This design was run with modified .lib files in place of the original ASAP7 PDK's. Gate delays, capacitances and power were changed (see the excerpt below), so these are not the results of the original ASAP7. The PDK's .lef, .gds and wire RC files are unchanged.

**config.mk**
```make
export PLATFORM = asap7
export DESIGN_NAME = machine_csr_unit_flat
export DESIGN_NICKNAME = d
export VERILOG_FILES = /design/src/rtl/machine_csr_unit_if.sv /design/src/rtl/machine_csr_unit.sv /design/src/flat_wrapper.sv
export SDC_FILE = /design/constraint.sdc
export NUM_CORES = 1
export LEC_CHECK = 0
export ABC_AREA = 1
export BUFFER_PORTS_ARGS = -buffer_cell BUFx4_ASAP7_75t_R
export CAP_MARGIN = 0
export CORE_ASPECT_RATIO = 1.2
export CORE_MARGIN = 3
export CORE_UTILIZATION = 60
export CORNER = TC
export DETAILED_ROUTE_END_ITERATION = 6
export GPL_TIMING_DRIVEN = 1
export HOLD_SLACK_MARGIN = 8.0
export PLACE_DENSITY = 0.92
export SYNTH_ARGS = -nofsm -noshare
export SYNTH_HDL_FRONTEND = slang
export SYNTH_SLANG_ARGS = --single-unit
export TC_NLDM_LIB_FILES = /design/modified/asap7sc7p5t_AO_RVT_TT_nldm_211120.lib /design/modified/asap7sc7p5t_INVBUF_RVT_TT_nldm_220122.lib /design/modified/asap7sc7p5t_OA_RVT_TT_nldm_211120.lib /design/modified/asap7sc7p5t_SIMPLE_RVT_TT_nldm_211120.lib /design/modified/asap7sc7p5t_SEQ_RVT_TT_nldm_220123.lib
```
**constraint.sdc**
```tcl
# times in ps, capacitances in fF
create_clock -name clk_in -period 710 [get_ports clk_in]
set_input_delay 142 -clock clk_in [delete_from_list [all_inputs] [get_ports clk_in]]
set_output_delay 142 -clock clk_in [all_outputs]
set_load 0.5 [all_outputs]
```
**src/rtl/machine_csr_unit_if.sv**
```systemverilog
// machine_csr_unit_if: core-side CSR access, trap control and status bundle for machine_csr_unit.
interface machine_csr_unit_if;
    logic        csr_en_in;
    logic [11:0] csr_addr_in;
    logic [2:0]  funct3_in;
    logic [4:0]  rs1_adder_in;
    logic [31:0] rs1_data_in;
    logic [31:0] pc_in;
    logic [31:0] iadder_in;
    logic        set_epc_in;
    logic        set_cause_in;
    logic        mie_clear_in;
    logic        mie_set_in;
    logic        i_or_e_in;
    logic [3:0]  cause_in;
    logic        misaligned_exception_in;
    logic        instret_inc_in;
    logic        eirq_in;
    logic        tirq_in;
    logic        sirq_in;
    logic [31:0] csr_data_out;
    logic        illegal_csr_out;
    logic        mie_out;
    logic        meie_out;
    logic        mtie_out;
    logic        msie_out;
    logic        meip_out;
    logic        mtip_out;
    logic        msip_out;
    logic [31:0] epc_out;
    logic [31:0] trap_address_out;
    modport master (
        output csr_en_in, csr_addr_in, funct3_in, rs1_adder_in, rs1_data_in, pc_in, iadder_in,
               set_epc_in, set_cause_in, mie_clear_in, mie_set_in, i_or_e_in, cause_in,
               misaligned_exception_in, instret_inc_in, eirq_in, tirq_in, sirq_in,
        input  csr_data_out, illegal_csr_out, mie_out, meie_out, mtie_out, msie_out,
               meip_out, mtip_out, msip_out, epc_out, trap_address_out
    );
    modport slave (
        input  csr_en_in, csr_addr_in, funct3_in, rs1_adder_in, rs1_data_in, pc_in, iadder_in,
               set_epc_in, set_cause_in, mie_clear_in, mie_set_in, i_or_e_in, cause_in,
               misaligned_exception_in, instret_inc_in, eirq_in, tirq_in, sirq_in,
        output csr_data_out, illegal_csr_out, mie_out, meie_out, mtie_out, msie_out,
               meip_out, mtip_out, msip_out, epc_out, trap_address_out
    );
endinterface

```
**src/rtl/machine_csr_unit.sv**
```systemverilog
// machine_csr_unit: machine-mode CSR file, trap state, and 64-bit cycle/instret counters.
module machine_csr_unit (
    input logic             clk_in,
    input logic             rst_in,
    machine_csr_unit_if.slave bus
);
    logic        mie_r, mpie, meie, mtie, msie, meip, mtip, msip;
    logic [31:0] mtvec, mscratch, mepc, mtval;
    logic        mcause_irq;
    logic [3:0]  mcause_code;
    logic [63:0] mcycle, minstret;
    logic [31:0] src, rdata, wdata;
    logic [1:0]  op;
    logic        valid, wr_intent, illegal, wr;
    logic        we_mstatus, we_mie, we_mtvec, we_mscratch, we_mepc, we_mcause, we_mtval;
    logic        we_cyc_lo, we_cyc_hi, we_ins_lo, we_ins_hi;
    assign op        = bus.funct3_in[1:0];
    assign src       = bus.funct3_in[2] ? {27'b0, bus.rs1_adder_in} : bus.rs1_data_in;
    assign wr_intent = bus.csr_en_in & ((op == 2'b01) | ((op != 2'b00) & (bus.rs1_adder_in != 5'd0)));
    assign illegal   = bus.csr_en_in & (~valid | ((bus.csr_addr_in[11:10] == 2'b11) & wr_intent));
    assign wr        = wr_intent & ~illegal;
    assign wdata     = op == 2'b01 ? src : op == 2'b10 ? rdata | src : rdata & ~src;
    assign we_mstatus  = wr & (bus.csr_addr_in == 12'h300);
    assign we_mie      = wr & (bus.csr_addr_in == 12'h304);
    assign we_mtvec    = wr & (bus.csr_addr_in == 12'h305);
    assign we_mscratch = wr & (bus.csr_addr_in == 12'h340);
    assign we_mepc     = wr & (bus.csr_addr_in == 12'h341);
    assign we_mcause   = wr & (bus.csr_addr_in == 12'h342);
    assign we_mtval    = wr & (bus.csr_addr_in == 12'h343);
    assign we_cyc_lo   = wr & (bus.csr_addr_in == 12'hB00);
    assign we_cyc_hi   = wr & (bus.csr_addr_in == 12'hB80);
    assign we_ins_lo   = wr & (bus.csr_addr_in == 12'hB02);
    assign we_ins_hi   = wr & (bus.csr_addr_in == 12'hB82);
    always_comb begin
        rdata = 32'd0;
        valid = 1'b1;
        case (bus.csr_addr_in)
            12'h300: rdata = {19'd0, 2'b11, 3'd0, mpie, 3'd0, mie_r, 3'd0};
            12'h301: rdata = 32'h4000_0100;
            12'h304: rdata = {20'd0, meie, 3'd0, mtie, 3'd0, msie, 3'd0};
            12'h305: rdata = mtvec;
            12'h340: rdata = mscratch;
            12'h341: rdata = mepc;
            12'h342: rdata = {mcause_irq, 27'd0, mcause_code};
            12'h343: rdata = mtval;
            12'h344: rdata = {20'd0, meip, 3'd0, mtip, 3'd0, msip, 3'd0};
            12'hB00, 12'hC00: rdata = mcycle[31:0];
            12'hB80, 12'hC80: rdata = mcycle[63:32];
            12'hB02, 12'hC02: rdata = minstret[31:0];
            12'hB82, 12'hC82: rdata = minstret[63:32];
            12'hF11, 12'hF12, 12'hF13, 12'hF14: rdata = 32'd0;
            default: valid = 1'b0;
        endcase
    end
    always_ff @(posedge clk_in) begin
        if (rst_in) begin
            {mie_r, mpie, meie, mtie, msie, meip, mtip, msip} <= 8'd0;
            mtvec       <= 32'd0;
            mscratch    <= 32'd0;
            mepc        <= 32'd0;
            mtval       <= 32'd0;
            mcause_irq  <= 1'b0;
            mcause_code <= 4'd0;
            mcycle      <= 64'd0;
            minstret    <= 64'd0;
        end else begin
            {meip, mtip, msip} <= {bus.eirq_in, bus.tirq_in, bus.sirq_in};
            // trap-driven MIE/MPIE changes take precedence over software writes
            if (bus.mie_clear_in) begin
                mpie  <= mie_r;
                mie_r <= 1'b0;
            end else if (bus.mie_set_in) begin
                mie_r <= mpie;
                mpie  <= 1'b1;
            end else if (we_mstatus) begin
                mie_r <= wdata[3];
                mpie  <= wdata[7];
            end
            if (we_mie) {meie, mtie, msie} <= {wdata[11], wdata[7], wdata[3]};
            if (we_mtvec) mtvec <= wdata & 32'hFFFF_FFFD;
            if (we_mscratch) mscratch <= wdata;
            if (bus.set_epc_in) mepc <= bus.pc_in & 32'hFFFF_FFFC;
            else if (we_mepc) mepc <= wdata & 32'hFFFF_FFFC;
            if (bus.set_cause_in) begin
                mcause_irq  <= bus.i_or_e_in;
                mcause_code <= bus.cause_in;
                mtval       <= bus.misaligned_exception_in ? bus.iadder_in : 32'd0;
            end else begin
                if (we_mcause) {mcause_irq, mcause_code} <= {wdata[31], wdata[3:0]};
                if (we_mtval) mtval <= wdata;
            end
            // a written half is replaced outright; the untouched half neither counts nor carries
            mcycle   <= we_cyc_lo ? {mcycle[63:32], wdata} : we_cyc_hi ? {wdata, mcycle[31:0]} : mcycle + 64'd1;
            minstret <= we_ins_lo ? {minstret[63:32], wdata} : we_ins_hi ? {wdata, minstret[31:0]}
                      : minstret + {63'd0, bus.instret_inc_in};
        end
    end
    assign bus.csr_data_out     = rdata;
    assign bus.illegal_csr_out  = illegal;
    assign bus.mie_out          = mie_r;
    assign bus.meie_out         = meie;
    assign bus.mtie_out         = mtie;
    assign bus.msie_out         = msie;
    assign bus.meip_out         = meip;
    assign bus.mtip_out         = mtip;
    assign bus.msip_out         = msip;
    assign bus.epc_out          = mepc;
    assign bus.trap_address_out = {mtvec[31:2], 2'b00}
                                + ((mtvec[0] & mcause_irq) ? {26'd0, mcause_code, 2'b00} : 32'd0);
endmodule

```
**src/flat_wrapper.sv**
```systemverilog
// flat-port wrapper written by rule: the top's interface ports become plain ports
module machine_csr_unit_flat 
  (clk_in, rst_in, bus_csr_en_in, bus_csr_addr_in, bus_funct3_in, bus_rs1_adder_in, bus_rs1_data_in, bus_pc_in, bus_iadder_in, bus_set_epc_in, bus_set_cause_in, bus_mie_clear_in, bus_mie_set_in, bus_i_or_e_in, bus_cause_in, bus_misaligned_exception_in, bus_instret_inc_in, bus_eirq_in, bus_tirq_in, bus_sirq_in, bus_csr_data_out, bus_illegal_csr_out, bus_mie_out, bus_meie_out, bus_mtie_out, bus_msie_out, bus_meip_out, bus_mtip_out, bus_msip_out, bus_epc_out, bus_trap_address_out);
  machine_csr_unit_if bus_i ();
  input logic clk_in;
  input logic rst_in;
  input wire logic [$bits(bus_i.csr_en_in)-1:0] bus_csr_en_in;
  input wire logic [$bits(bus_i.csr_addr_in)-1:0] bus_csr_addr_in;
  input wire logic [$bits(bus_i.funct3_in)-1:0] bus_funct3_in;
  input wire logic [$bits(bus_i.rs1_adder_in)-1:0] bus_rs1_adder_in;
  input wire logic [$bits(bus_i.rs1_data_in)-1:0] bus_rs1_data_in;
  input wire logic [$bits(bus_i.pc_in)-1:0] bus_pc_in;
  input wire logic [$bits(bus_i.iadder_in)-1:0] bus_iadder_in;
  input wire logic [$bits(bus_i.set_epc_in)-1:0] bus_set_epc_in;
  input wire logic [$bits(bus_i.set_cause_in)-1:0] bus_set_cause_in;
  input wire logic [$bits(bus_i.mie_clear_in)-1:0] bus_mie_clear_in;
  input wire logic [$bits(bus_i.mie_set_in)-1:0] bus_mie_set_in;
  input wire logic [$bits(bus_i.i_or_e_in)-1:0] bus_i_or_e_in;
  input wire logic [$bits(bus_i.cause_in)-1:0] bus_cause_in;
  input wire logic [$bits(bus_i.misaligned_exception_in)-1:0] bus_misaligned_exception_in;
  input wire logic [$bits(bus_i.instret_inc_in)-1:0] bus_instret_inc_in;
  input wire logic [$bits(bus_i.eirq_in)-1:0] bus_eirq_in;
  input wire logic [$bits(bus_i.tirq_in)-1:0] bus_tirq_in;
  input wire logic [$bits(bus_i.sirq_in)-1:0] bus_sirq_in;
  output wire logic [$bits(bus_i.csr_data_out)-1:0] bus_csr_data_out;
  output wire logic [$bits(bus_i.illegal_csr_out)-1:0] bus_illegal_csr_out;
  output wire logic [$bits(bus_i.mie_out)-1:0] bus_mie_out;
  output wire logic [$bits(bus_i.meie_out)-1:0] bus_meie_out;
  output wire logic [$bits(bus_i.mtie_out)-1:0] bus_mtie_out;
  output wire logic [$bits(bus_i.msie_out)-1:0] bus_msie_out;
  output wire logic [$bits(bus_i.meip_out)-1:0] bus_meip_out;
  output wire logic [$bits(bus_i.mtip_out)-1:0] bus_mtip_out;
  output wire logic [$bits(bus_i.msip_out)-1:0] bus_msip_out;
  output wire logic [$bits(bus_i.epc_out)-1:0] bus_epc_out;
  output wire logic [$bits(bus_i.trap_address_out)-1:0] bus_trap_address_out;
  assign bus_i.csr_en_in = bus_csr_en_in;
  assign bus_i.csr_addr_in = bus_csr_addr_in;
  assign bus_i.funct3_in = bus_funct3_in;
  assign bus_i.rs1_adder_in = bus_rs1_adder_in;
  assign bus_i.rs1_data_in = bus_rs1_data_in;
  assign bus_i.pc_in = bus_pc_in;
  assign bus_i.iadder_in = bus_iadder_in;
  assign bus_i.set_epc_in = bus_set_epc_in;
  assign bus_i.set_cause_in = bus_set_cause_in;
  assign bus_i.mie_clear_in = bus_mie_clear_in;
  assign bus_i.mie_set_in = bus_mie_set_in;
  assign bus_i.i_or_e_in = bus_i_or_e_in;
  assign bus_i.cause_in = bus_cause_in;
  assign bus_i.misaligned_exception_in = bus_misaligned_exception_in;
  assign bus_i.instret_inc_in = bus_instret_inc_in;
  assign bus_i.eirq_in = bus_eirq_in;
  assign bus_i.tirq_in = bus_tirq_in;
  assign bus_i.sirq_in = bus_sirq_in;
  assign bus_csr_data_out = bus_i.csr_data_out;
  assign bus_illegal_csr_out = bus_i.illegal_csr_out;
  assign bus_mie_out = bus_i.mie_out;
  assign bus_meie_out = bus_i.meie_out;
  assign bus_mtie_out = bus_i.mtie_out;
  assign bus_msie_out = bus_i.msie_out;
  assign bus_meip_out = bus_i.meip_out;
  assign bus_mtip_out = bus_i.mtip_out;
  assign bus_msip_out = bus_i.msip_out;
  assign bus_epc_out = bus_i.epc_out;
  assign bus_trap_address_out = bus_i.trap_address_out;
  machine_csr_unit u_core (.clk_in(clk_in), .rst_in(rst_in), .bus(bus_i));
endmodule
```
**asap7_excerpts/config.mk**
```make
# From asap7/config.mk (excerpt)
# A value set with ?= is a default, which the design's own settings replace.
export DONT_USE_CELLS          = *x1p*_ASAP7* *xp*_ASAP7*
export DONT_USE_CELLS          += SDF* ICG*
export IO_PLACER_H             ?= M4
export IO_PLACER_V             ?= M5
export PLACE_DENSITY ?= 0.60
export MIN_ROUTING_LAYER       ?= M2
export MIN_CLK_ROUTING_LAYER   ?= M4
export MAX_ROUTING_LAYER       ?= M7
```
**asap7_excerpts/tech.lef**
```lef
# From asap7/lef/asap7_tech_1x_201209.lef (excerpt)
LAYER M1
  TYPE ROUTING ;
  DIRECTION VERTICAL ;
  PITCH 0.036 ;
  WIDTH 0.018 ;
END M1
LAYER M2
  TYPE ROUTING ;
  DIRECTION HORIZONTAL ;
  WIDTH 0.018 ;
  PITCH 0.045 0.036 ;
END M2
LAYER M3
  TYPE ROUTING ;
  DIRECTION VERTICAL ;
  PITCH 0.036 ;
  WIDTH 0.018 ;
END M3
LAYER M4
  TYPE ROUTING ;
  DIRECTION HORIZONTAL ;
  PITCH 0.048 ;
  WIDTH 0.024 ;
END M4
LAYER M5
  TYPE ROUTING ;
  DIRECTION VERTICAL ;
  PITCH 0.048 ;
  WIDTH 0.024 ;
END M5
LAYER M6
  TYPE ROUTING ;
  DIRECTION HORIZONTAL ;
  PITCH 0.064 ;
  WIDTH 0.032 ;
END M6
LAYER M7
  TYPE ROUTING ;
  DIRECTION VERTICAL ;
  PITCH 0.064 ;
  WIDTH 0.032 ;
  TYPE ROUTING ;
  DIRECTION VERTICAL ;
END M7
# From asap7/lef/asap7sc7p5t_28_R_1x_220121a.lef (excerpt)
SITE asap7sc7p5t
  CLASS CORE ;
  SIZE 0.054 BY 0.270 ;
END asap7sc7p5t
```
**asap7_excerpts/setRC.tcl**
```tcl
# From asap7/setRC.tcl (excerpt)
# Resistance in kohm and capacitance in fF, per um of wire. Final timing uses extracted values instead.
set_layer_rc -layer M2 -resistance 4.62311E-02 -capacitance 1.84542E-01
set_layer_rc -layer M3 -resistance 3.63251E-02 -capacitance 1.53955E-01
set_layer_rc -layer M4 -resistance 2.03083E-02 -capacitance 1.89434E-01
set_layer_rc -layer M5 -resistance 1.93005E-02 -capacitance 1.71593E-01
set_layer_rc -layer M6 -resistance 1.18619E-02 -capacitance 1.76146E-01
set_layer_rc -layer M7 -resistance 1.25311E-02 -capacitance 1.47030E-01
set_wire_rc -signal -resistance 3.23151E-02 -capacitance 1.73323E-01
set_wire_rc -clock -resistance 5.13971E-02 -capacitance 1.44549E-01
```
**asap7_excerpts/modified/cells.lib**
```liberty
/* modified .lib: these are not the original PDK's values */
/* An excerpt, not the whole library; the values are the modified ones that the flow read. Cells:
   for some kinds of gate, the type with the most instances after synthesis of the first run. It
   also covers part of the worst setup path after synthesis of the first run. Delay tables are given
   for some arcs of that path, cut to the rows and columns near its slews and loads. Where several
   tables fit an arc's edges, the slowest sets its delay; tables that set no delay on this path are
   left out. The other tables are samples, cut to their first index points. Units and nominal
   conditions, the same in each file, are given once. Other cells, attributes and tables are
   omitted. */
/* /design/modified/asap7sc7p5t_AO_RVT_TT_nldm_211120.lib (modified) */
library (asap7sc7p5t_AO_RVT_TT_nldm_211120) {
  delay_model : table_lookup;
  capacitive_load_unit (1,ff);
  leakage_power_unit : "1pW";
  time_unit : "1ps";
  voltage_unit : "1V";
  nom_voltage : 0.7;
  lu_table_template (delay_template_7x7_x1) {
    variable_1 : input_net_transition;
    variable_2 : total_output_net_capacitance;
  }
  power_lut_template (power_template_7x7_x1) {
    variable_1 : input_transition_time;
    variable_2 : total_output_net_capacitance;
  }
  cell (AO21x1_ASAP7_75t_R) {
    area : 0.08748;
    pin (Y) {
      direction : output;
      function : "(A1 * A2) + (B)";
      max_capacitance : 46.08;
      timing () {
        related_pin : "A1";
        timing_sense : positive_unate;
        timing_type : combinational;
        cell_rise (delay_template_7x7_x1) {
          index_1 ("5, 10, 20");
          index_2 ("1.44, 2.88, 5.76");
          values ( \
            "19.3262, 25.0881, 36.1285", \
            "20.3982, 26.1547, 37.2102", \
            "22.3734, 28.1416, 39.2012" \
          );
        }
      }
    }
    pin (A1) {
      direction : input;
      capacitance : 0.561585;
      rise_capacitance : 0.561585;
      fall_capacitance : 0.552954;
    }
    pin (A2) {
      direction : input;
      capacitance : 0.57572;
      rise_capacitance : 0.57572;
      fall_capacitance : 0.575306;
    }
    pin (B) {
      direction : input;
      capacitance : 0.576444;
      rise_capacitance : 0.570155;
      fall_capacitance : 0.576444;
    }
  }
  cell (AOI21x1_ASAP7_75t_R) {
    area : 0.11664;
    leakage_power () {
      value : 110.454;
    }
    pin (Y) {
      direction : output;
      function : "(!A1 * !B) + (!A2 * !B)";
      max_capacitance : 23.04;
      internal_power () {
        related_pin : "B";
        when : "(!A1 * !A2)";
        rise_power (power_template_7x7_x1) {
          index_1 ("5, 10");
          index_2 ("0.36, 0.72");
          values ( \
            "0.268876, 0.27306", \
            "0.262787, 0.26799" \
          );
        }
      }
    }
    pin (A1) {
      direction : input;
      capacitance : 1.12365;
      rise_capacitance : 1.10982;
      fall_capacitance : 1.12365;
    }
    pin (A2) {
      direction : input;
      capacitance : 0.972922;
      rise_capacitance : 0.972922;
      fall_capacitance : 0.97209;
    }
    pin (B) {
      direction : input;
      capacitance : 1.14571;
      rise_capacitance : 1.14571;
      fall_capacitance : 1.14372;
    }
  }
}
/* /design/modified/asap7sc7p5t_INVBUF_RVT_TT_nldm_220122.lib (modified) */
library (asap7sc7p5t_INVBUF_RVT_TT_nldm_211120) {
  lu_table_template (delay_template_7x7_x1) {
    variable_1 : input_net_transition;
    variable_2 : total_output_net_capacitance;
  }
  cell (BUFx2_ASAP7_75t_R) {
    area : 0.0729;
    leakage_power () {
      value : 174.625;
    }
    pin (Y) {
      direction : output;
      function : "A";
      max_capacitance : 92.16;
      timing () {
        related_pin : "A";
        timing_sense : positive_unate;
        timing_type : combinational;
        cell_rise (delay_template_7x7_x1) {
          index_1 ("5, 10, 20");
          index_2 ("1.44, 2.88, 5.76");
          values ( \
            "24.3375, 29.1025, 37.6889", \
            "26.8922, 31.5571, 40.3009", \
            "31.5349, 36.2313, 44.7798" \
          );
        }
      }
    }
    pin (A) {
      direction : input;
      capacitance : 0.357967;
      rise_capacitance : 0.357967;
      fall_capacitance : 0.357934;
    }
  }
  cell (INVx1_ASAP7_75t_R) {
    area : 0.04374;
    leakage_power () {
      value : 92.5974;
    }
    pin (Y) {
      direction : output;
      function : "!A";
      max_capacitance : 46.08;
      timing () {
        related_pin : "A";
        timing_sense : negative_unate;
        timing_type : combinational;
        cell_rise (delay_template_7x7_x1) {
          index_1 ("5, 10");
          index_2 ("0.72, 1.44");
          values ( \
            "11.7422, 16.7301", \
            "14.7889, 19.747" \
          );
        }
      }
    }
    pin (A) {
      direction : input;
      capacitance : 0.43395;
      rise_capacitance : 0.43395;
      fall_capacitance : 0.433753;
    }
  }
}
/* /design/modified/asap7sc7p5t_OA_RVT_TT_nldm_211120.lib (modified) */
library (asap7sc7p5t_OA_RVT_TT_nldm_211120) {
  lu_table_template (delay_template_7x7_x1) {
    variable_1 : input_net_transition;
    variable_2 : total_output_net_capacitance;
  }
  cell (OA21x2_ASAP7_75t_R) {
    area : 0.10206;
    pin (Y) {
      direction : output;
      function : "(A1 * B) + (A2 * B)";
      max_capacitance : 92.16;
      timing () {
        related_pin : "A1";
        timing_sense : positive_unate;
        timing_type : combinational;
        cell_rise (delay_template_7x7_x1) {
          index_1 ("40, 80");
          index_2 ("1.44, 2.88");
          values ( \
            "38.3333, 42.8446", \
            "47.692, 52.3246" \
          );
        }
      }
    }
    pin (A1) {
      direction : input;
      capacitance : 0.399372;
      rise_capacitance : 0.393944;
      fall_capacitance : 0.399372;
    }
    pin (A2) {
      direction : input;
      capacitance : 0.421122;
      rise_capacitance : 0.420425;
      fall_capacitance : 0.421122;
    }
    pin (B) {
      direction : input;
      capacitance : 0.412311;
      rise_capacitance : 0.412311;
      fall_capacitance : 0.40688;
    }
  }
  cell (OAI21x1_ASAP7_75t_R) {
    area : 0.11664;
    leakage_power () {
      value : 180.71;
    }
    pin (Y) {
      direction : output;
      function : "(!A1 * !A2) + (!B)";
      max_capacitance : 46.08;
    }
    pin (A1) {
      direction : input;
      capacitance : 0.800928;
      rise_capacitance : 0.800928;
      fall_capacitance : 0.789876;
    }
    pin (A2) {
      direction : input;
      capacitance : 0.685798;
      rise_capacitance : 0.685798;
      fall_capacitance : 0.685744;
    }
    pin (B) {
      direction : input;
      capacitance : 0.900497;
      rise_capacitance : 0.898956;
      fall_capacitance : 0.900497;
    }
  }
}
/* /design/modified/asap7sc7p5t_SIMPLE_RVT_TT_nldm_211120.lib (modified) */
library (asap7sc7p5t_SIMPLE_RVT_TT_nldm_211120) {
  lu_table_template (delay_template_7x7_x1) {
    variable_1 : input_net_transition;
    variable_2 : total_output_net_capacitance;
  }
  power_lut_template (power_template_7x7_x1) {
    variable_1 : input_transition_time;
    variable_2 : total_output_net_capacitance;
  }
  cell (AND2x2_ASAP7_75t_R) {
    area : 0.08748;
    pin (Y) {
      direction : output;
      function : "(A * B)";
      max_capacitance : 92.16;
      timing () {
        related_pin : "B";
        timing_sense : positive_unate;
        timing_type : combinational;
        cell_rise (delay_template_7x7_x1) {
          index_1 ("20, 40");
          index_2 ("1.44, 2.88, 5.76");
          values ( \
            "24.0901, 27.6689, 33.958", \
            "29.1856, 32.8519, 39.2134" \
          );
        }
      }
    }
    pin (A) {
      direction : input;
      capacitance : 0.386661;
      rise_capacitance : 0.386661;
      fall_capacitance : 0.376082;
    }
    pin (B) {
      direction : input;
      capacitance : 0.421058;
      rise_capacitance : 0.42082;
      fall_capacitance : 0.421058;
    }
  }
  cell (AND3x1_ASAP7_75t_R) {
    area : 0.08748;
    leakage_power () {
      value : 104.79;
    }
    pin (Y) {
      direction : output;
      function : "(A * B * C)";
      max_capacitance : 46.08;
    }
    pin (A) {
      direction : input;
      capacitance : 0.471804;
      rise_capacitance : 0.471282;
      fall_capacitance : 0.471804;
    }
    pin (B) {
      direction : input;
      capacitance : 0.442412;
      rise_capacitance : 0.442412;
      fall_capacitance : 0.432881;
    }
    pin (C) {
      direction : input;
      capacitance : 0.441832;
      rise_capacitance : 0.441832;
      fall_capacitance : 0.431422;
    }
  }
  cell (FAx1_ASAP7_75t_R) {
    area : 0.20412;
    leakage_power () {
      value : 318.284;
    }
    pin (CON) {
      direction : output;
      function : "(!A * !B) + (!A * !CI) + (!B * !CI)";
      max_capacitance : 46.08;
      timing () {
        related_pin : "CI";
        timing_sense : negative_unate;
        timing_type : combinational;
        when : "(!A * B)";
        cell_rise (delay_template_7x7_x1) {
          index_1 ("20, 40");
          index_2 ("1.44, 2.88, 5.76");
          values ( \
            "35.0692, 48.8812, 76.4635", \
            "43.0565, 56.8751, 84.2832" \
          );
        }
      }
    }
    pin (SN) {
      direction : output;
      function : "(A * B * !CI) + (A * !B * CI) + (!A * B * CI) + (!A * !B * !CI)";
      max_capacitance : 46.08;
    }
    pin (A) {
      direction : input;
      capacitance : 1.58946;
      rise_capacitance : 1.58626;
      fall_capacitance : 1.58946;
    }
    pin (B) {
      direction : input;
      capacitance : 1.73714;
      rise_capacitance : 1.7364;
      fall_capacitance : 1.73714;
    }
    pin (CI) {
      direction : input;
      capacitance : 1.30018;
      rise_capacitance : 1.2983;
      fall_capacitance : 1.30018;
    }
  }
  cell (NAND2x1_ASAP7_75t_R) {
    area : 0.08748;
    leakage_power () {
      value : 129.554;
    }
    pin (Y) {
      direction : output;
      function : "(!A) + (!B)";
      max_capacitance : 46.08;
      timing () {
        related_pin : "B";
        timing_sense : negative_unate;
        timing_type : combinational;
        cell_fall (delay_template_7x7_x1) {
          index_1 ("5, 10, 20, 40");
          index_2 ("0.72, 1.44");
          values ( \
            "9.653, 12.8165", \
            "12.0527, 15.2063", \
            "15.1194, 19.401", \
            "19.0975, 25.0108" \
          );
        }
      }
    }
    pin (A) {
      direction : input;
      capacitance : 0.683226;
      rise_capacitance : 0.683226;
      fall_capacitance : 0.65824;
    }
    pin (B) {
      direction : input;
      capacitance : 0.683328;
      rise_capacitance : 0.682302;
      fall_capacitance : 0.683328;
    }
  }
  cell (NOR2x1_ASAP7_75t_R) {
    area : 0.08748;
    leakage_power () {
      value : 144.431;
    }
    pin (Y) {
      direction : output;
      function : "(!A * !B)";
      max_capacitance : 46.08;
      timing () {
        related_pin : "B";
        timing_sense : negative_unate;
        timing_type : combinational;
        cell_rise (delay_template_7x7_x1) {
          index_1 ("20, 40");
          index_2 ("1.44, 2.88");
          values ( \
            "17.566, 24.0015", \
            "22.6594, 30.9253" \
          );
        }
      }
      internal_power () {
        related_pin : "B";
        rise_power (power_template_7x7_x1) {
          index_1 ("5, 10");
          index_2 ("0.72, 1.44, 2.88");
          values ( \
            "0.380895, 0.38836, 0.393724", \
            "0.368819, 0.380306, 0.383492" \
          );
        }
      }
    }
    pin (A) {
      direction : input;
      capacitance : 0.831129;
      rise_capacitance : 0.799907;
      fall_capacitance : 0.831129;
    }
    pin (B) {
      direction : input;
      capacitance : 0.844259;
      rise_capacitance : 0.844259;
      fall_capacitance : 0.842209;
    }
  }
  cell (OR2x2_ASAP7_75t_R) {
    area : 0.08748;
    leakage_power () {
      value : 169.71;
    }
    pin (Y) {
      direction : output;
      function : "(A) + (B)";
      max_capacitance : 92.16;
      timing () {
        related_pin : "A";
        timing_sense : positive_unate;
        timing_type : combinational;
        cell_rise (delay_template_7x7_x1) {
          index_1 ("5, 10, 20");
          index_2 ("1.44, 2.88, 5.76");
          values ( \
            "24.2971, 28.7275, 36.653", \
            "26.6139, 31.0652, 38.9943", \
            "31.0359, 35.4298, 43.3556" \
          );
        }
      }
    }
    pin (A) {
      direction : input;
      capacitance : 0.526986;
      rise_capacitance : 0.515276;
      fall_capacitance : 0.526986;
    }
    pin (B) {
      direction : input;
      capacitance : 0.541595;
      rise_capacitance : 0.541595;
      fall_capacitance : 0.540341;
    }
  }
  cell (TIELOx1_ASAP7_75t_R) {
    area : 0.04374;
    leakage_power () {
      value : 1.77148;
    }
    pin (L) {
      direction : output;
      function : "0";
    }
  }
  cell (XOR2x2_ASAP7_75t_R) {
    area : 0.16038;
    leakage_power () {
      value : 201.008;
    }
    pin (Y) {
      direction : output;
      function : "(A * !B) + (!A * B)";
      max_capacitance : 92.16;
      timing () {
        related_pin : "A";
        timing_sense : negative_unate;
        timing_type : combinational;
        when : "B";
        cell_fall (delay_template_7x7_x1) {
          index_1 ("10, 20, 40");
          index_2 ("1.44, 2.88");
          values ( \
            "49.9025, 55.3117", \
            "54.8948, 60.2816", \
            "62.0024, 67.3758" \
          );
        }
      }
    }
    pin (A) {
      direction : input;
      capacitance : 0.90242;
      rise_capacitance : 0.822364;
      fall_capacitance : 0.90242;
    }
    pin (B) {
      direction : input;
      capacitance : 0.95259;
      rise_capacitance : 0.95259;
      fall_capacitance : 0.94505;
    }
  }
}
/* /design/modified/asap7sc7p5t_SEQ_RVT_TT_nldm_220123.lib (modified) */
library (asap7sc7p5t_SEQ_RVT_TT_nldm_220123) {
  lu_table_template (delay_template_7x7) {
    variable_1 : input_net_transition;
    variable_2 : total_output_net_capacitance;
  }
  power_lut_template (passive_power_template_7x1) {
    variable_1 : input_transition_time;
  }
  cell (DFFHQNx1_ASAP7_75t_R) {
    area : 0.2916;
    leakage_power () {
      value : 411.229;
    }
    pin (QN) {
      direction : output;
      function : "IQN";
      max_capacitance : 46.08;
      timing () {
        related_pin : "CLK";
        timing_sense : non_unate;
        timing_type : rising_edge;
        cell_fall (delay_template_7x7) {
          index_1 ("5, 10");
          index_2 ("1.44, 2.88");
          values ( \
            "57.2109, 66.6077", \
            "59.1741, 68.5719" \
          );
        }
      }
    }
    pin (CLK) {
      direction : input;
      capacitance : 0.479483;
      rise_capacitance : 0.479212;
      fall_capacitance : 0.479483;
      internal_power () {
        when : "(!D * !QN)";
        fall_power (passive_power_template_7x1) {
          index_1 ("5, 10, 20");
          values ( \
            "0.745988, 0.741527, 0.733858" \
          );
        }
      }
    }
    pin (D) {
      direction : input;
      capacitance : 0.56441;
      rise_capacitance : 0.56441;
      fall_capacitance : 0.561263;
    }
    ff (IQN,IQNN) {
      clocked_on : "CLK";
      next_state : "!D";
    }
  }
}
```
# results with the modified .lib
**Word-level counts from Yosys, hierarchy flattened**

Cells that the tools add are included.

- Logic and storage cells: 108
- Bits of input ports: 133
- Flip-flop bits (word level): 266

- Reductions and logical operators: 13
- Add/sub/neg operators: 3
- Mux-type cells: 24
- Bitwise logic cells: 24
- Equal/unequal tests: 26

Operator list:

| cell | count |
|---|---|
| 32-bit one-hot mux with 13 select lines | 1 |
| 32-bit two-way mux | 10 |
| 12-bit equality test, second input constant | 12 |
| 64-bit two-way mux | 2 |
| 12-bit by 10-bit equality test with 1-bit output, second input constant | 9 |
| 64-bit by 1-bit adder with 64-bit output | 1 |
| 64-bit by 1-bit adder with 64-bit output, second input constant | 1 |
| 32-bit adder | 1 |
| 32-bit AND | 1 |
| 32-bit inverter | 1 |
| 32-bit bitwise OR | 1 |
| 21-bit OR reduction | 1 |
| 1-bit AND | 17 |
| 2-bit nonzero test | 5 |
| 2-bit OR reduction | 5 |
| 1-bit two-way mux | 8 |
| 4-bit two-way mux | 2 |
| 6-bit two-way mux | 1 |
| 5-bit nonzero test | 1 |
| 2-bit equality test, second input constant | 2 |
| 2-bit by 1-bit != test with 1-bit output, second input constant | 2 |
| 3-bit nonzero test | 1 |
| 2-bit by 1-bit equality test with 1-bit output, second input constant | 1 |
| 1-bit inverter | 2 |
| 1-bit bitwise OR | 2 |

**Depth between registers and ports, before layout**

Gate-level depths: netlist of the first run.

- Depth after elaboration: 13
- Depth in mapped cells: 16

**Worst setup path before layout of the first run**

No wires, ideal clock.

- Path kind: register -> output
- From: reg u_core.mtvec[0]
- To: out bus_trap_address_out[25]
- Stages on the path, launching flop included: 11
- Data arrival time: 411.7 ps
- Buffers on the path: 0
- Path slack: 156.3 ps
- Data required time: 568.0 ps
- Cells stage by stage: DFFHQNx1 -> NOR2x1 -> AND2x2 -> NAND2x1 -> FAx1 -> OA21x2 -> AO21x1 -> AND3x1 -> AND3x1 -> AND2x2 -> XOR2x2

- Cells in the longest elaborated chain, start to end: 3

Ends and longest elaborated chain:

| item | line | source |
|---|---|---|
| from (decl) | machine_csr_unit.sv:8 | `logic [31:0] mtvec, mscratch, mepc, mtval;` |
| from (signal assigned) | machine_csr_unit.sv:80 | `if (we_mtvec) mtvec <= wdata & 32'hFFFF_FFFD;` |
| 1-bit AND | machine_csr_unit.sv:109 | `+ ((mtvec[0] & mcause_irq) ? {26'd0, mcause_code, 2'b00} : 32'd0);` |
| 6-bit two-way mux | machine_csr_unit.sv:109 |  |
| 32-bit adder | machine_csr_unit.sv:109 |  |
| to (decl) | flat_wrapper.sv:35 | `output wire logic [$bits(bus_i.trap_address_out)-1:0] bus_trap_address_out;` |

Every way passes these cells.

**Worst setup path after layout of the first run**

- From: reg u_core.mcause_irq
- To: out bus_trap_address_out[25]

- Cells in the longest elaborated chain, start to end: 3

Ends and longest elaborated chain:

| item | line | source |
|---|---|---|
| from (decl) | machine_csr_unit.sv:9 | `logic mcause_irq;` |
| from (signal assigned) | machine_csr_unit.sv:85 | `mcause_irq <= bus.i_or_e_in;` |
| from (signal assigned) | machine_csr_unit.sv:89 | `if (we_mcause) {mcause_irq, mcause_code} <= {wdata[31], wdata[3:0]};` |
| 1-bit AND | machine_csr_unit.sv:109 |  |
| 6-bit two-way mux | machine_csr_unit.sv:109 |  |
| 32-bit adder | machine_csr_unit.sv:109 |  |

Every way passes these cells.

**The excerpt's cells in the synthesized netlist of the first run**

Instances and area:

| cell | count | area of all instances (um2) |
|---|---|---|
| AOI21x1 | 403 | 47.006 |
| NOR2x1 | 348 | 30.443 |
| INVx1 | 321 | 14.041 |
| NAND2x1 | 316 | 27.644 |
| AO21x1 | 275 | 24.057 |
| DFFHQNx1 | 266 | 77.566 |
| AND3x1 | 246 | 21.520 |
| BUFx2 | 135 | 9.842 |
| AND2x2 | 113 | 9.885 |
| XOR2x2 | 84 | 13.472 |
| OAI21x1 | 73 | 8.515 |
| OR2x2 | 9 | 0.787 |
| OA21x2 | 7 | 0.714 |
| FAx1 | 2 | 0.408 |
| TIELOx1 | 1 | 0.044 |
| types not in the excerpt (25) | 340 | 45.198 |
| total | 2,939 | 331.141 |

**Worst setup path after synthesis of the first run, arc by arc**

No wires, ideal clock.

- Path kind: register -> output
- Launch clock arrival: 0.0 ps

Arcs:

| cell | arc | edges | input transition (ps) | fanout | output load (fF) | cell delay (ps) |
|---|---|---|---|---|---|---|
| DFFHQNx1 | CLK -> QN | rise -> fall | 0.0 | 3 | 2.40 | 61.5 |
| NOR2x1 | B -> Y | fall -> rise | 35.7 | 5 | 2.56 | 27.7 |
| AND2x2 | B -> Y | rise -> rise | 35.5 | 2 | 1.50 | 28.2 |
| NAND2x1 | B -> Y | rise -> fall | 12.8 | 1 | 1.30 | 15.7 |
| FAx1 | CI -> CON | fall -> rise | 24.9 | 3 | 2.27 | 45.0 |
| OA21x2 | A1 -> Y | rise -> rise | 74.3 | 1 | 0.56 | 43.6 |
| AO21x1 | A1 -> Y | rise -> rise | 12.7 | 5 | 2.87 | 26.6 |
| AND3x1 | A -> Y | rise -> rise | 27.8 | 7 | 3.81 | 42.0 |
| AND3x1 | A -> Y | rise -> rise | 39.1 | 4 | 2.35 | 38.7 |
| AND2x2 | B -> Y | rise -> rise | 27.0 | 4 | 3.57 | 31.0 |
| XOR2x2 | A -> Y | rise -> fall | 21.1 | 1 | 0.50 | 51.8 |

- Data arrival time: 411.7 ps
- Data required time: 568.0 ps
- Path slack: 156.3 ps

# results with the modified .lib
==> metrics.md, run 1 <==
| Metric | Value |
|---|---|
| Buf+Inv Stages, Crit Path | 1 |
| Num ports | 237 |
| Design Area, Final | 361 um2 |
| RSZ-0062 raised after global routing | true |
| Cts bufs inserted | 21 |
| Seq cells post-synth | 266 |
| VDD IR-drop max | 3540 uV |
| Die ar. | 871 um2 |
| ANT cells | 0 |
| Die width | 27.4 um |
| CP Cell Sequence | NOR2x1 -> AND2x2 -> NAND2x2 -> FAx1 -> OA21x2 -> AO21x2 -> AND3x4 -> AND3x4 -> AND2x4 -> XOR2x2 -> BUFx6f |
| Tmin final | 722 ps |
| Post-synthesis sequential area ratio | 23.4% |
| Primary FF master, synth | DFFHQNx1 |
| Instance count on the critical path | 11 |
| Vias | 28200 |
| Worst Reg-to-Reg Cells | 10 |
| Number of global-route vias before repair | 25400 |
| Synth warn | 1 |
| RR Startpoint | u_core.mcycle[1]$_SDFFE_PP0P_ |
| Core Region | 543 um2 |
| # clock sinks | 266 |
| Worst-Skew Late Latency | 129 ps |
| Mean Syn Cell Area | 0.113 um2 |
| IO Port Bufs | 230 |
| Placed inst area | 351 um2 |
| Clk slew on worst S/H paths | 22 ps |
| Drt initial violations | 618 |
| Crit-path leading delay family | simple AND/OR/NAND/NOR gates |
| Clock network fraction of total power | 45.4% |
| Most frequent cells in the layout | AOI21x1, NOR2x1, INVx1 |
| Detail Route M4 WL | 1.83 mm |
| Setup crit end kind | output pin |
| Vias per inst | 8.67 |
| Routed WL per cell | 3.25 um |
| Min-delay worst type | in2reg |
| Setup violators final | 6 |
| Slew @ Worst Pin | 250 ps |
| CTS tree | built |
| Logic pwr share | 12.0% |
| Hold slack | 49.2 ps |
| R2R setup slack | 253 ps |
| Critical R2R Capture | u_core.mcycle[56]$_SDFFE_PP0N_ |
| Worst Setup EP | bus_trap_address_out[25] |
| Async S/R FF share, synth | 0% |
| Commonest non-fill, non-tap cell in the layout | AOI21x1 |
| Critical path class | reg2out |
| CP most frequent cell | AND3x4 |
| Max FO, Critical Path | 7 |
| Final net count | 3188 |
| GRT Util Overall | 13.8% |
| Sequential power share | 42.6% |
| Top Layer Used | M7 |
| Largest stage delay, worst path | 74 ps |
| Placement Rows | 94 |
| First-pass GRT wire length | 15.1 mm |
| Violated checks | setup timing |
| Largest net degree at the start of global routing | 78 |
| Critical Path AT | 580 ps |
| DRT Pass-1 Iters | 4 |
| Power Total | 1.39 mW |
| Slew Limit Fails | 0 |
| Final period utilization | 102% |
| CP max-delay cell | DFFHQNx1 |
| Routed wire length | 10.6 mm |
| Switching share of power | 18.3% |
| Netlist Area Pre-Place | 331 um2 |
| Post-Place Worst Slack | 24.6 ps |
| GPL Wtd Cong | 0.673 |
| Max_cap viols | 0 |
| Root Buffer | BUFx8 |
| Max Freq | 1390 MHz |
| Pleak | 463 nW |
| Initial Util | 61.0% |
| Slew HR | 21.9% |
| Status | finished, violations left |
| Post-synth cell types | 40 |
| DIE HEIGHT | 31.7 um |
| Final Hold Fails | 0 |
| Startpoint Class | flop |
| Int Pwr | 1.13 mW |
| Post-route DRC | 0 |
| Clock skew | 11.4 ps |
| HPWL after DPL | 8.24 mm |
| Pwr dens | 3840 nW/um2 |
| M2 WL | 2.79 mm |
| Worst setup margin | -12.0 ps |
| DR WL M3 | 5.06 mm |
| Sum Neg Setup Slack | -43.8 ps |
| CP required | 568 ps |
| Total gr overflow | 0 |
| P_sw | 254 uW |
| Area Overhead vs Synth | 9.04% |
| Origin of the worst setup path | u_core.mcause_irq$_SDFFE_PP0P_ |
| Max Root-Sink Buffers | 3 |
| Layout cell share with drive strength beyond 1 | 19.9% |
| H-Tree Depth | 1 |
| Post-DRT Antenna Nets | 0 |
| Syn Inst Count | 2939 |
-- state kept, by name (all words and copies together) (netlist names) --
signal / flops
u_core.bus.meie_out: 1
u_core.minstret: 64
u_core.bus.mtie_out: 1
u_core.mtval: 32
u_core.bus.mie_out: 1
u_core.mscratch: 32
u_core.bus.meip_out: 1
u_core.bus.msie_out: 1
u_core.mtvec: 31
u_core.mpie: 1
u_core.bus.msip_out: 1
u_core.mcause_code: 4
u_core.bus.epc_out: 30
u_core.bus.mtip_out: 1
u_core.mcycle: 64
u_core.mcause_irq: 1
-- per-layer routing --
metal | GRT usage (%) | vias to the layer above
M7 | 0.295 | -
M6 | 0 | 8
M5 | 6.59 | 28
M4 | 6.04 | 547
M3 | 28.5 | 2971
M2 | 26.1 | 14700
M1 | - | 9922
-- power by group through the flow --
| stage | Sequential [mW] | Clock [mW] | Combinational [mW] |
|---|---|---|---|
| floorplan | 0.612 | 0 | 0.101 |
| global placement | 0.613 | 0 | 0.161 |
| detailed placement | 0.613 | 0 | 0.163 |
| CTS | 0.590 | 0.624 | 0.164 |
| global route | 0.590 | 0.637 | 0.170 |
| finish | 0.590 | 0.629 | 0.166 |
-- worst min path at each step --
| stage | slack [ps] | startpoint | cells past startpoint | end |
|---|---|---|---|---|
| floorplan | 55 | u_core.bus.meie_out$_SDFFE_PP0P_ | 1 | u_core.bus.meie_out$_SDFFE_PP0P_ |
| global placement | 56 | u_core.mscratch[16]$_SDFFE_PP0P_ | 1 | u_core.mscratch[16]$_SDFFE_PP0P_ |
| detailed placement | 57 | u_core.mscratch[3]$_SDFFE_PP0P_ | 1 | u_core.mscratch[3]$_SDFFE_PP0P_ |
| CTS | 48 | bus_tirq_in | 2 | u_core.bus.mtip_out$_SDFF_PP0_ |
| global route | 46 | bus_eirq_in | 2 | u_core.bus.meip_out$_SDFF_PP0_ |
| finish | 49 | bus_eirq_in | 2 | u_core.bus.meip_out$_SDFF_PP0_ |
-- Yosys cell counts (62+ instances only) --
cell / instances / area share, %
AOI21x1: 403 / 14
XOR2x2: 84 / 4.1
OAI21x1: 73 / 2.6
AO21x1: 275 / 7.3
AND2x2: 113 / 3.0
NOR2x1: 348 / 9.2
AOI22x1: 62 / 2.7
AND3x1: 246 / 6.5
BUFx2: 135 / 3.0
NAND2x1: 316 / 8.3
INVx1: 321 / 4.2
DFFHQNx1: 266 / 23
-- layout make-up --
cell class	instances	area, um2
Clock buffer	25	7.58
Clock inverter	12	0.816
Fill cell	2398	182
Inverter	340	15.2
Multi-Input combinational cell	2125	221
Sequential cell	266	77.6
Tap cell	188	5.48
Tie cell	4	0.175
Timing Repair Buffer	295	33.6
-- cell families after synthesis --
group	share of synthesized area (%)
AND/OR/NAND/NOR	33.2
AO/OA/AOI/OAI	28.9
buffers and inverters	10.2
flip-flops	23.4
XOR/XNOR	4.12
adder cells (fa/ha/maj)	0.123
other	0.0132
-- stage by stage --
step / utilization [%] / cells
after floorplan: - / 2942
after global placement: 64.6 / 3214
after detailed placement: 64.6 / 3214
after CTS: 66.5 / 3254
after global routing: 66.5 / 3255
final: 66.5 / 3255
-- what timing repair did --
action	CTS	global route
setup endpoints to repair	21	18
pin swaps	13	15
setup buffers	3	1
resized for setup	31	14
hold buffers	0	0
Power figures use the tool's default switching activity.
==> run 2, diff against run 1 <==
--- a/config.mk
+++ b/config.mk
@@ -10,12 +10,12 @@
 export CAP_MARGIN = 0
 export CORE_ASPECT_RATIO = 1.2
 export CORE_MARGIN = 3
-export CORE_UTILIZATION = 60
+export CORE_UTILIZATION = 55
 export CORNER = TC
 export DETAILED_ROUTE_END_ITERATION = 6
 export GPL_TIMING_DRIVEN = 1
 export HOLD_SLACK_MARGIN = 8.0
-export PLACE_DENSITY = 0.92
+export PLACE_DENSITY = 0.77
 export SYNTH_ARGS = -nofsm -noshare
 export SYNTH_HDL_FRONTEND = slang
 export SYNTH_SLANG_ARGS = --single-unit
# results with the modified .lib
==> run 2 against run 1 <==
Against the previous run:
- the run still ends with setup timing unresolved
- non-clock buffer count grew 11
- count of clock-buffer cells in the layout shrank 1
- combinational power hardly changed
- fmax increased by 1.1%
- final cell count grew 0.65%
- clock power fell by 1%
- routed wire length grew 3.6%
- sequential power hardly changed
- sequential share of layout area fell by 0.13 points
- power is 0.33% lower
- first-iteration DRC count shrank 3.7%
- worst hold slack worse by 1.1 ps
- critical path type unchanged
- highest routed layer unchanged
==> metrics.md, run 2 (synthesis results as in run 1) <==
| Metric | Value |
|---|---|
| Worst-Skew Late Latency | 131 ps (was 129 ps) |
| Clock skew | 12.5 ps (was 11.4 ps) |
| Cts bufs inserted | 22 (was 21) |
| Int Pwr | 1.12 mW (was 1.13 mW) |
| Routed wire length | 11.0 mm (was 10.6 mm) |
| Max FO, Critical Path | 6 (was 7) |
| Die width | 28.4 um (was 27.4 um) |
| Worst setup margin | -4.05 ps (was -12.0 ps) |
| HPWL after DPL | 8.52 mm (was 8.24 mm) |
| Startpoint Class | flop (unchanged) |
| CP required | 568 ps (about the same) |
| Pleak | 468 nW (was 463 nW) |
| Final Hold Fails | 0 (unchanged) |
| Slew HR | 24.4% (was 21.9%) |
| Reg area | 77.6 um2 (unchanged) |
| Layout fillers | 3121 (was 2398) |
| Max Root-Sink Buffers | 3 (unchanged) |
| Grt M4 use | 5.60% (was 6.04%) |
| VDD IR-drop max | 2450 uV (was 3540 uV) |
| Vias per inst | 8.55 (was 8.67) |
| GRT Util Overall | 13.5% (was 13.8%) |
| ANT cells | 0 (unchanged) |
| Placed inst area | 352 um2 (was 351 um2) |
| RSZ-0062 raised after global routing | true (unchanged) |
| Hold slack | 48.2 ps (was 49.2 ps) |
| Final net count | 3200 (was 3188) |
| Sequential power share | 42.7% (was 42.6%) |
| Critical path class | reg2out (unchanged) |
| Status | finished, violations left (unchanged) |
| Commonest non-fill, non-tap cell in the layout | AOI21x1 (unchanged) |
| Min-delay worst type | in2reg (unchanged) |
| Largest net degree at the start of global routing | 86 (was 78) |
| Die ar. | 934 um2 (was 871 um2) |
| R2R setup slack | 267 ps (was 253 ps) |
| Design Area, Final | 363 um2 (was 361 um2) |
| CTS tree | built (unchanged) |
| Total gr overflow | 0 (unchanged) |
| Area of the multi-input gates | 221 um2 (about the same) |
| Root Buffer | BUFx8 (unchanged) |
| Max Freq | 1400 MHz (was 1390 MHz) |
| Slew @ Worst Pin | 242 ps (was 250 ps) |
| Violated checks | setup timing (unchanged) |
| Num ports | 237 (unchanged) |
| H-Tree Depth | 1 (unchanged) |
| Origin of the worst setup path | u_core.mcause_irq$_SDFFE_PP0P_ (unchanged) |
| Hold Path Stages | 2 (unchanged) |
| IO Port Bufs | 230 (unchanged) |
| Initial Util | 56.0% (was 61.0%) |
| Area Overhead vs Synth | 9.72% (was 9.04%) |
| GR Layer Usage M3 | 27.9% (was 28.5%) |
| Number of global-route vias before repair | 25000 (was 25400) |
| DIE HEIGHT | 32.9 um (was 31.7 um) |
| Slew Limit Fails | 0 (unchanged) |
| Final period utilization | 101% (was 102%) |
| # clock sinks | 266 (unchanged) |
| M2 Use GR | 27.4% (was 26.1%) |
| Switching share of power | 18.9% (was 18.3%) |
| Setup crit end kind | output pin (unchanged) |
| Largest registers | u_core.mcycle x64, u_core.minstret x64 (unchanged) |
| Post-Place Worst Slack | 19.2 ps (was 24.6 ps) |
| Post-route DRC | 0 (unchanged) |
| Most used routing layer | M3 (unchanged) |
| RR Startpoint | u_core.mtvec[18]$_SDFFE_PP0P_ (was u_core.mcycle[1]$_SDFFE_PP0P_) |
| First-pass GRT wire length | 15.4 mm (was 15.1 mm) |
| Pwr dens | 3800 nW/um2 (was 3840 nW/um2) |
| Placement Rows | 98 (was 94) |
| Post-DRT Antenna Nets | 0 (unchanged) |
| Critical R2R Capture | u_core.minstret[50]$_SDFFE_PP0N_ (was u_core.mcycle[56]$_SDFFE_PP0N_) |
| P_sw | 261 uW (was 254 uW) |
| Clk slew on worst S/H paths | 21 ps (was 22 ps) |
| Logic pwr share | 12.1% (was 12.0%) |
| Routed WL per cell | 3.34 um (was 3.25 um) |
| Layout cell share with drive strength beyond 1 | 20.4% (was 19.9%) |
| Finished Layout Cells | 3276 (was 3255) |
| Clock network fraction of total power | 45.1% (was 45.4%) |
| Power Total | 1.38 mW (was 1.39 mW) |
| Setup violators final | 5 (was 6) |
| Worst Reg-to-Reg Cells | 9 (was 10) |
| Most frequent cells in the layout | AOI21x1, NOR2x1, INVx1 (unchanged) |
| Hold Crit Start | bus_eirq_in (unchanged) |
| Core Region | 592 um2 (was 543 um2) |
| Vias | 28000 (was 28200) |
| GPL Wtd Cong | 0.666 (was 0.673) |
| Max_cap viols | 0 (unchanged) |
| Critical Path AT | 572 ps (was 580 ps) |
| DRT Pass-1 Iters | 4 (unchanged) |
| Worst Setup EP | bus_trap_address_out[25] (unchanged) |
| DP Cell Count | 3228 (was 3214) |
| Hold Buf Count CTS | 0 (unchanged) |
| Tmin final | 714 ps (was 722 ps) |
| Drt initial violations | 595 (was 618) |
run 2: cell types whose count changed in the layout (fill, tap and decap cells not counted), sizes merged:
cell / before / now
CKINVDC: 0 / 2
INV: 352 / 353
BUF: 320 / 330
run 2: power groups by stage:
stage	clock network (mW)	logic [mW]	registers, mW
final	0.623	0.168	0.590
after CTS	0.618	0.166	0.591
after global placement	0	0.164	0.613
after detailed placement	0	0.165	0.613
after floorplan	0	0.101	0.612
after global routing	0.633	0.172	0.590
run 2: through the flow:
stage | TNS (ps) | util [%]
floorplan | 0 | -
global placement | 0 | 59.4
detailed placement | 0 | 59.4
CTS | -27.7 | 61.3
global route | -169 | 61.4
finish | -10.7 | 61.4
run 2: worst min path at each step:
stage / to / slack [ps]
2_1_floorplan: u_core.bus.meie_out$_SDFFE_PP0P_ / 55
3_3_place_gp: u_core.mscratch[22]$_SDFFE_PP0P_ / 56
3_5_place_dp: u_core.mscratch[0]$_SDFFE_PP0P_ / 57
4_1_cts: u_core.bus.meip_out$_SDFF_PP0_ / 46
5_1_grt: u_core.bus.meip_out$_SDFF_PP0_ / 44
6_report: u_core.bus.meip_out$_SDFF_PP0_ / 48
run 2: cell type report:
| class | count | share of cell area, % |
|---|---|---|
| inverters | 340 | 4.19 |
| clock buffers | 24 | 2.00 |
| clock inverters | 15 | 0.433 |
| well taps | 196 | 1.57 |
| repair buffers | 306 | 9.65 |
| multi-input cells | 2125 | 60.8 |
| tie cells | 4 | 0.0482 |
| flip-flops and latches | 266 | 21.3 |
run 2: worst max-delay path, stage by stage, from the launching register on:
cell      delay, ps
DFFHQNx1         73
NOR2x1           35
AND2x4           30
NAND2x2          16
FAx1             36
OA21x2           44
AO21x2           28
AND3x4           32
AND3x4           34
AND2x4           24
XOR2x2           60
BUFx6f           26
run 2: timing repair:
action,CTS,global route
pin swaps,12,11
setup endpoints to repair,21,19
setup buffers,7,2
gates resized for setup,35,6
run 2: routing by layer:
metal,vias to the layer above,wire (um)
M5,18,623
M4,437,1760
M1,9946,-
M2,15100,3270
M3,2552,5270
M7,-,10
M6,4,21
==> run 3, diff against run 2 <==
==> constraint.sdc (replaced) <==
# times in ps, capacitances in fF
create_clock -name clk_in -period 710 [get_ports clk_in]
set_input_delay 106.5 -clock clk_in [delete_from_list [all_inputs] [get_ports clk_in]]
set_output_delay 106.5 -clock clk_in [all_outputs]
set_load 0.5 [all_outputs]
# results with the modified .lib
==> run 3 against run 2 <==
Against the previous run:
- the run ends with slew limit unresolved
- first-iteration DRC count fell by 3.2%
- power rose by 2.6%
- final cell count fell by 0.46%
- via count rose by 0.55%
- critical path type unchanged
- critical endpoint unchanged
- highest routed layer unchanged
==> metrics.md, run 3 (synthesis results as in run 1) <==
| Metric | Value |
|---|---|
| Max Freq | 1430 MHz (was 1400 MHz) |
| Final period utilization | 98.5% (was 101%) |
| H-Tree Depth | 1 (unchanged) |
| Layout fillers | 3092 (was 3121) |
| CP required | 604 ps (was 568 ps) |
| Pwr dens | 3930 nW/um2 (was 3800 nW/um2) |
| CP Cell Sequence | NOR2x1 -> AND2x4 -> NAND2x2 -> FAx1 -> OA21x2 -> AO21x2 -> AND3x4 -> AND3x4 -> AND2x2 -> XOR2x2 -> BUFx4 (was NOR2x1 -> AND2x4 -> NAND2x2 -> FAx1 -> OA21x2 -> AO21x2 -> AND3x4 -> AND3x4 -> AND2x4 -> XOR2x2 -> BUFx6f) |
| Area of the multi-input gates | 220 um2 (was 221 um2) |
| Drt initial violations | 576 (was 595) |
| Crit-path leading delay family | simple AND/OR/NAND/NOR gates (unchanged) |
| Violated checks | slew limit (was setup timing) |
| ANT cells | 0 (unchanged) |
| Pleak | 458 nW (was 468 nW) |
| Initial Util | 56.0% (unchanged) |
| Finished Layout Cells | 3261 (was 3276) |
| Clock skew | 12.4 ps (was 12.5 ps) |
| Die width | 28.4 um (unchanged) |
| Cts bufs inserted | 22 (unchanged) |
| Most frequent cells in the layout | AOI21x1, NOR2x1, INVx1 (unchanged) |
| Tmin final | 699 ps (was 714 ps) |
| Detail Route M4 WL | 1.70 mm (was 1.76 mm) |
| DRT Pass-1 Iters | 4 (unchanged) |
| DP Cell Count | 3217 (was 3228) |
| VDD IR-drop max | 2260 uV (was 2450 uV) |
| Routed wire length | 10.9 mm (was 11.0 mm) |
| Number of global-route vias before repair | 24400 (was 25000) |
| Reg area | 77.6 um2 (unchanged) |
| Slew @ Worst Pin | 345 ps (was 242 ps) |
| Switching share of power | 18.4% (was 18.9%) |
| Final net count | 3185 (was 3200) |
| Final core occ | 60.9% (was 61.4%) |
| Setup violators final | 0 (was 5) |
| DIE HEIGHT | 32.9 um (unchanged) |
| Max FO, Critical Path | 7 (was 6) |
| Int Pwr | 1.16 mW (was 1.12 mW) |
| Post-Place Worst Slack | 80.9 ps (was 19.2 ps) |
| HPWL after DPL | 8.39 mm (was 8.52 mm) |
| Placement Rows | 98 (unchanged) |
| Slew HR | -7.86% (was 24.4%) |
| Largest registers | u_core.mcycle x64, u_core.minstret x64 (unchanged) |
| Commonest non-fill, non-tap cell in the layout | AOI21x1 (unchanged) |
| Die ar. | 934 um2 (unchanged) |
| Worst-Skew Late Latency | 131 ps (about the same) |
| CP max-delay cell | DFFHQNx1 (unchanged) |
| Buf+Inv Stages, Crit Path | 1 (unchanged) |
| Post-DRT Antenna Nets | 0 (unchanged) |
| R2R setup slack | 259 ps (was 267 ps) |
| Sequential power share | 41.6% (was 42.7%) |
| Total gr overflow | 0 (unchanged) |
| Largest net degree at the start of global routing | 86 (unchanged) |
| Clock network fraction of total power | 46.5% (was 45.1%) |
| Logic pwr share | 11.9% (was 12.1%) |
| GPL Wtd Cong | 0.663 (was 0.666) |
| Slew Limit Fails | 40 (was 0) |
| Final Hold Fails | 0 (unchanged) |
| Vias per inst | 8.64 (was 8.55) |
| Startpoint Class | flop (unchanged) |
| Largest stage delay, worst path | 75 ps (was 73 ps) |
| CP most frequent cell | AND3x4 |
| Critical Path AT | 593 ps (was 572 ps) |
| Max Root-Sink Buffers | 3 (unchanged) |
| Status | finished, violations left (unchanged) |
| M2 WL | 3.34 mm (was 3.27 mm) |
| Min-delay worst type | in2reg (unchanged) |
| DR WL M3 | 5.28 mm (was 5.27 mm) |
| Placed inst area | 350 um2 (was 352 um2) |
| Power Total | 1.42 mW (was 1.38 mW) |
| Core Region | 592 um2 (unchanged) |
| Setup crit end kind | output pin (unchanged) |
| Layout cell share with drive strength beyond 1 | 19.9% (was 20.4%) |
| First-pass GRT wire length | 15.3 mm (was 15.4 mm) |
| Design Area, Final | 360 um2 (was 363 um2) |
| Worst setup margin | 10.8 ps (was -4.05 ps) |
| CTS tree | built (unchanged) |
| Clk slew on worst S/H paths | 23 ps (was 21 ps) |
| Post-route DRC | 0 (unchanged) |
| P_sw | 261 uW (about the same) |
| Critical path class | reg2out (unchanged) |
| GRT Util Overall | 13.4% (was 13.5%) |
| IO Port Bufs | 230 (unchanged) |
| Area Overhead vs Synth | 8.84% (was 9.72%) |
| Max_cap viols | 0 (unchanged) |
| # clock sinks | 266 (unchanged) |
| Num ports | 237 (unchanged) |
| Vias | 28200 (was 28000) |
| Root Buffer | BUFx8 (unchanged) |
| Routed WL per cell | 3.34 um (about the same) |
## run 3: cell count changes in the layout (fill, tap and decap cells not counted), moves of 3 or more
| cell | delta |
|---|---|
| AND2x2 | +6 |
| AND2x4 | -6 |
| BUFx4 | +12 |
| BUFx4f | -4 |
| BUFx6f | -24 |
| NAND2x1 | +3 |
| NAND2x2 | -3 |
## run 3: repair_timing
item / 4_1_cts / 5_1_grt
pin swaps: 4 / 5
endpoints found under the setup margin: 20 / 8
endpoints found under the hold margin: 0 / 1
resized for setup: 4 / 6
setup buffers: 2 / 2
hold buffers: 0 / 1
## run 3: power by group through the flow
stage	combinational, mW	sequential, mW	clock [mW]
2_1_floorplan	0.101	0.612	0
6_report	0.168	0.590	0.658
3_5_place_dp	0.165	0.613	0
3_3_place_gp	0.164	0.613	0
5_1_grt	0.173	0.590	0.668
4_1_cts	0.166	0.590	0.654
## run 3: per-layer routing
| layer | GRT usage (%) | part of all wire, % | vias to the layer above |
|---|---|---|---|
| M1 | - | - | 9916 |
| M2 | 28.1 | 31 | 15200 |
| M3 | 27.9 | 48 | 2678 |
| M4 | 4.83 | 16 | 378 |
| M5 | 4.04 | 5.2 | 10 |
| M6 | 0 | 0.046 | 4 |
| M7 | 0.0714 | 0.064 | - |
## run 3: worst paths after layout
| kind | startpoint | end | cells after the start |
|---|---|---|---|
| worst max-delay path | u_core.mcause_irq$_SDFFE_PP0P_ | bus_trap_address_out[25] | 11 |
| worst min register to register | u_core.mtvec[20]$_SDFFE_PP0P_ | u_core.mtvec[20]$_SDFFE_PP0P_ | 1 |
| worst min-delay path | bus_pc_in[29] | u_core.bus.epc_out[29]$_SDFFE_PP0P_ | 3 |
| worst max register to register | u_core.mcycle[1]$_SDFFE_PP0P_ | u_core.mcycle[52]$_SDFFE_PP0N_ | 10 |
## run 3: final cells by class
type,count,share of cell area [%]
Multi-Input combinational cell,2125,61.0
Sequential cell,266,21.5
Timing Repair Buffer,291,8.99
Inverter,340,4.23
Clock buffer,26,2.19
Tap cell,196,1.59
Clock inverter,13,0.392
Tie cell,4,0.0485
## run 3: worst reg2reg max path, delay by kind of cell, from the launching register on
family	cells	stage delay, ps
compound gates	1	15
flops	1	77
simple gates	9	344
## run 3: stage by stage
step                setup TNS, ps  hold WS (ps)
finish                          0          12.7
global route                -7.69          9.17
CTS                             0          10.2
detailed placement              0          57.0
global placement                0          56.4
floorplan                       0          55.3
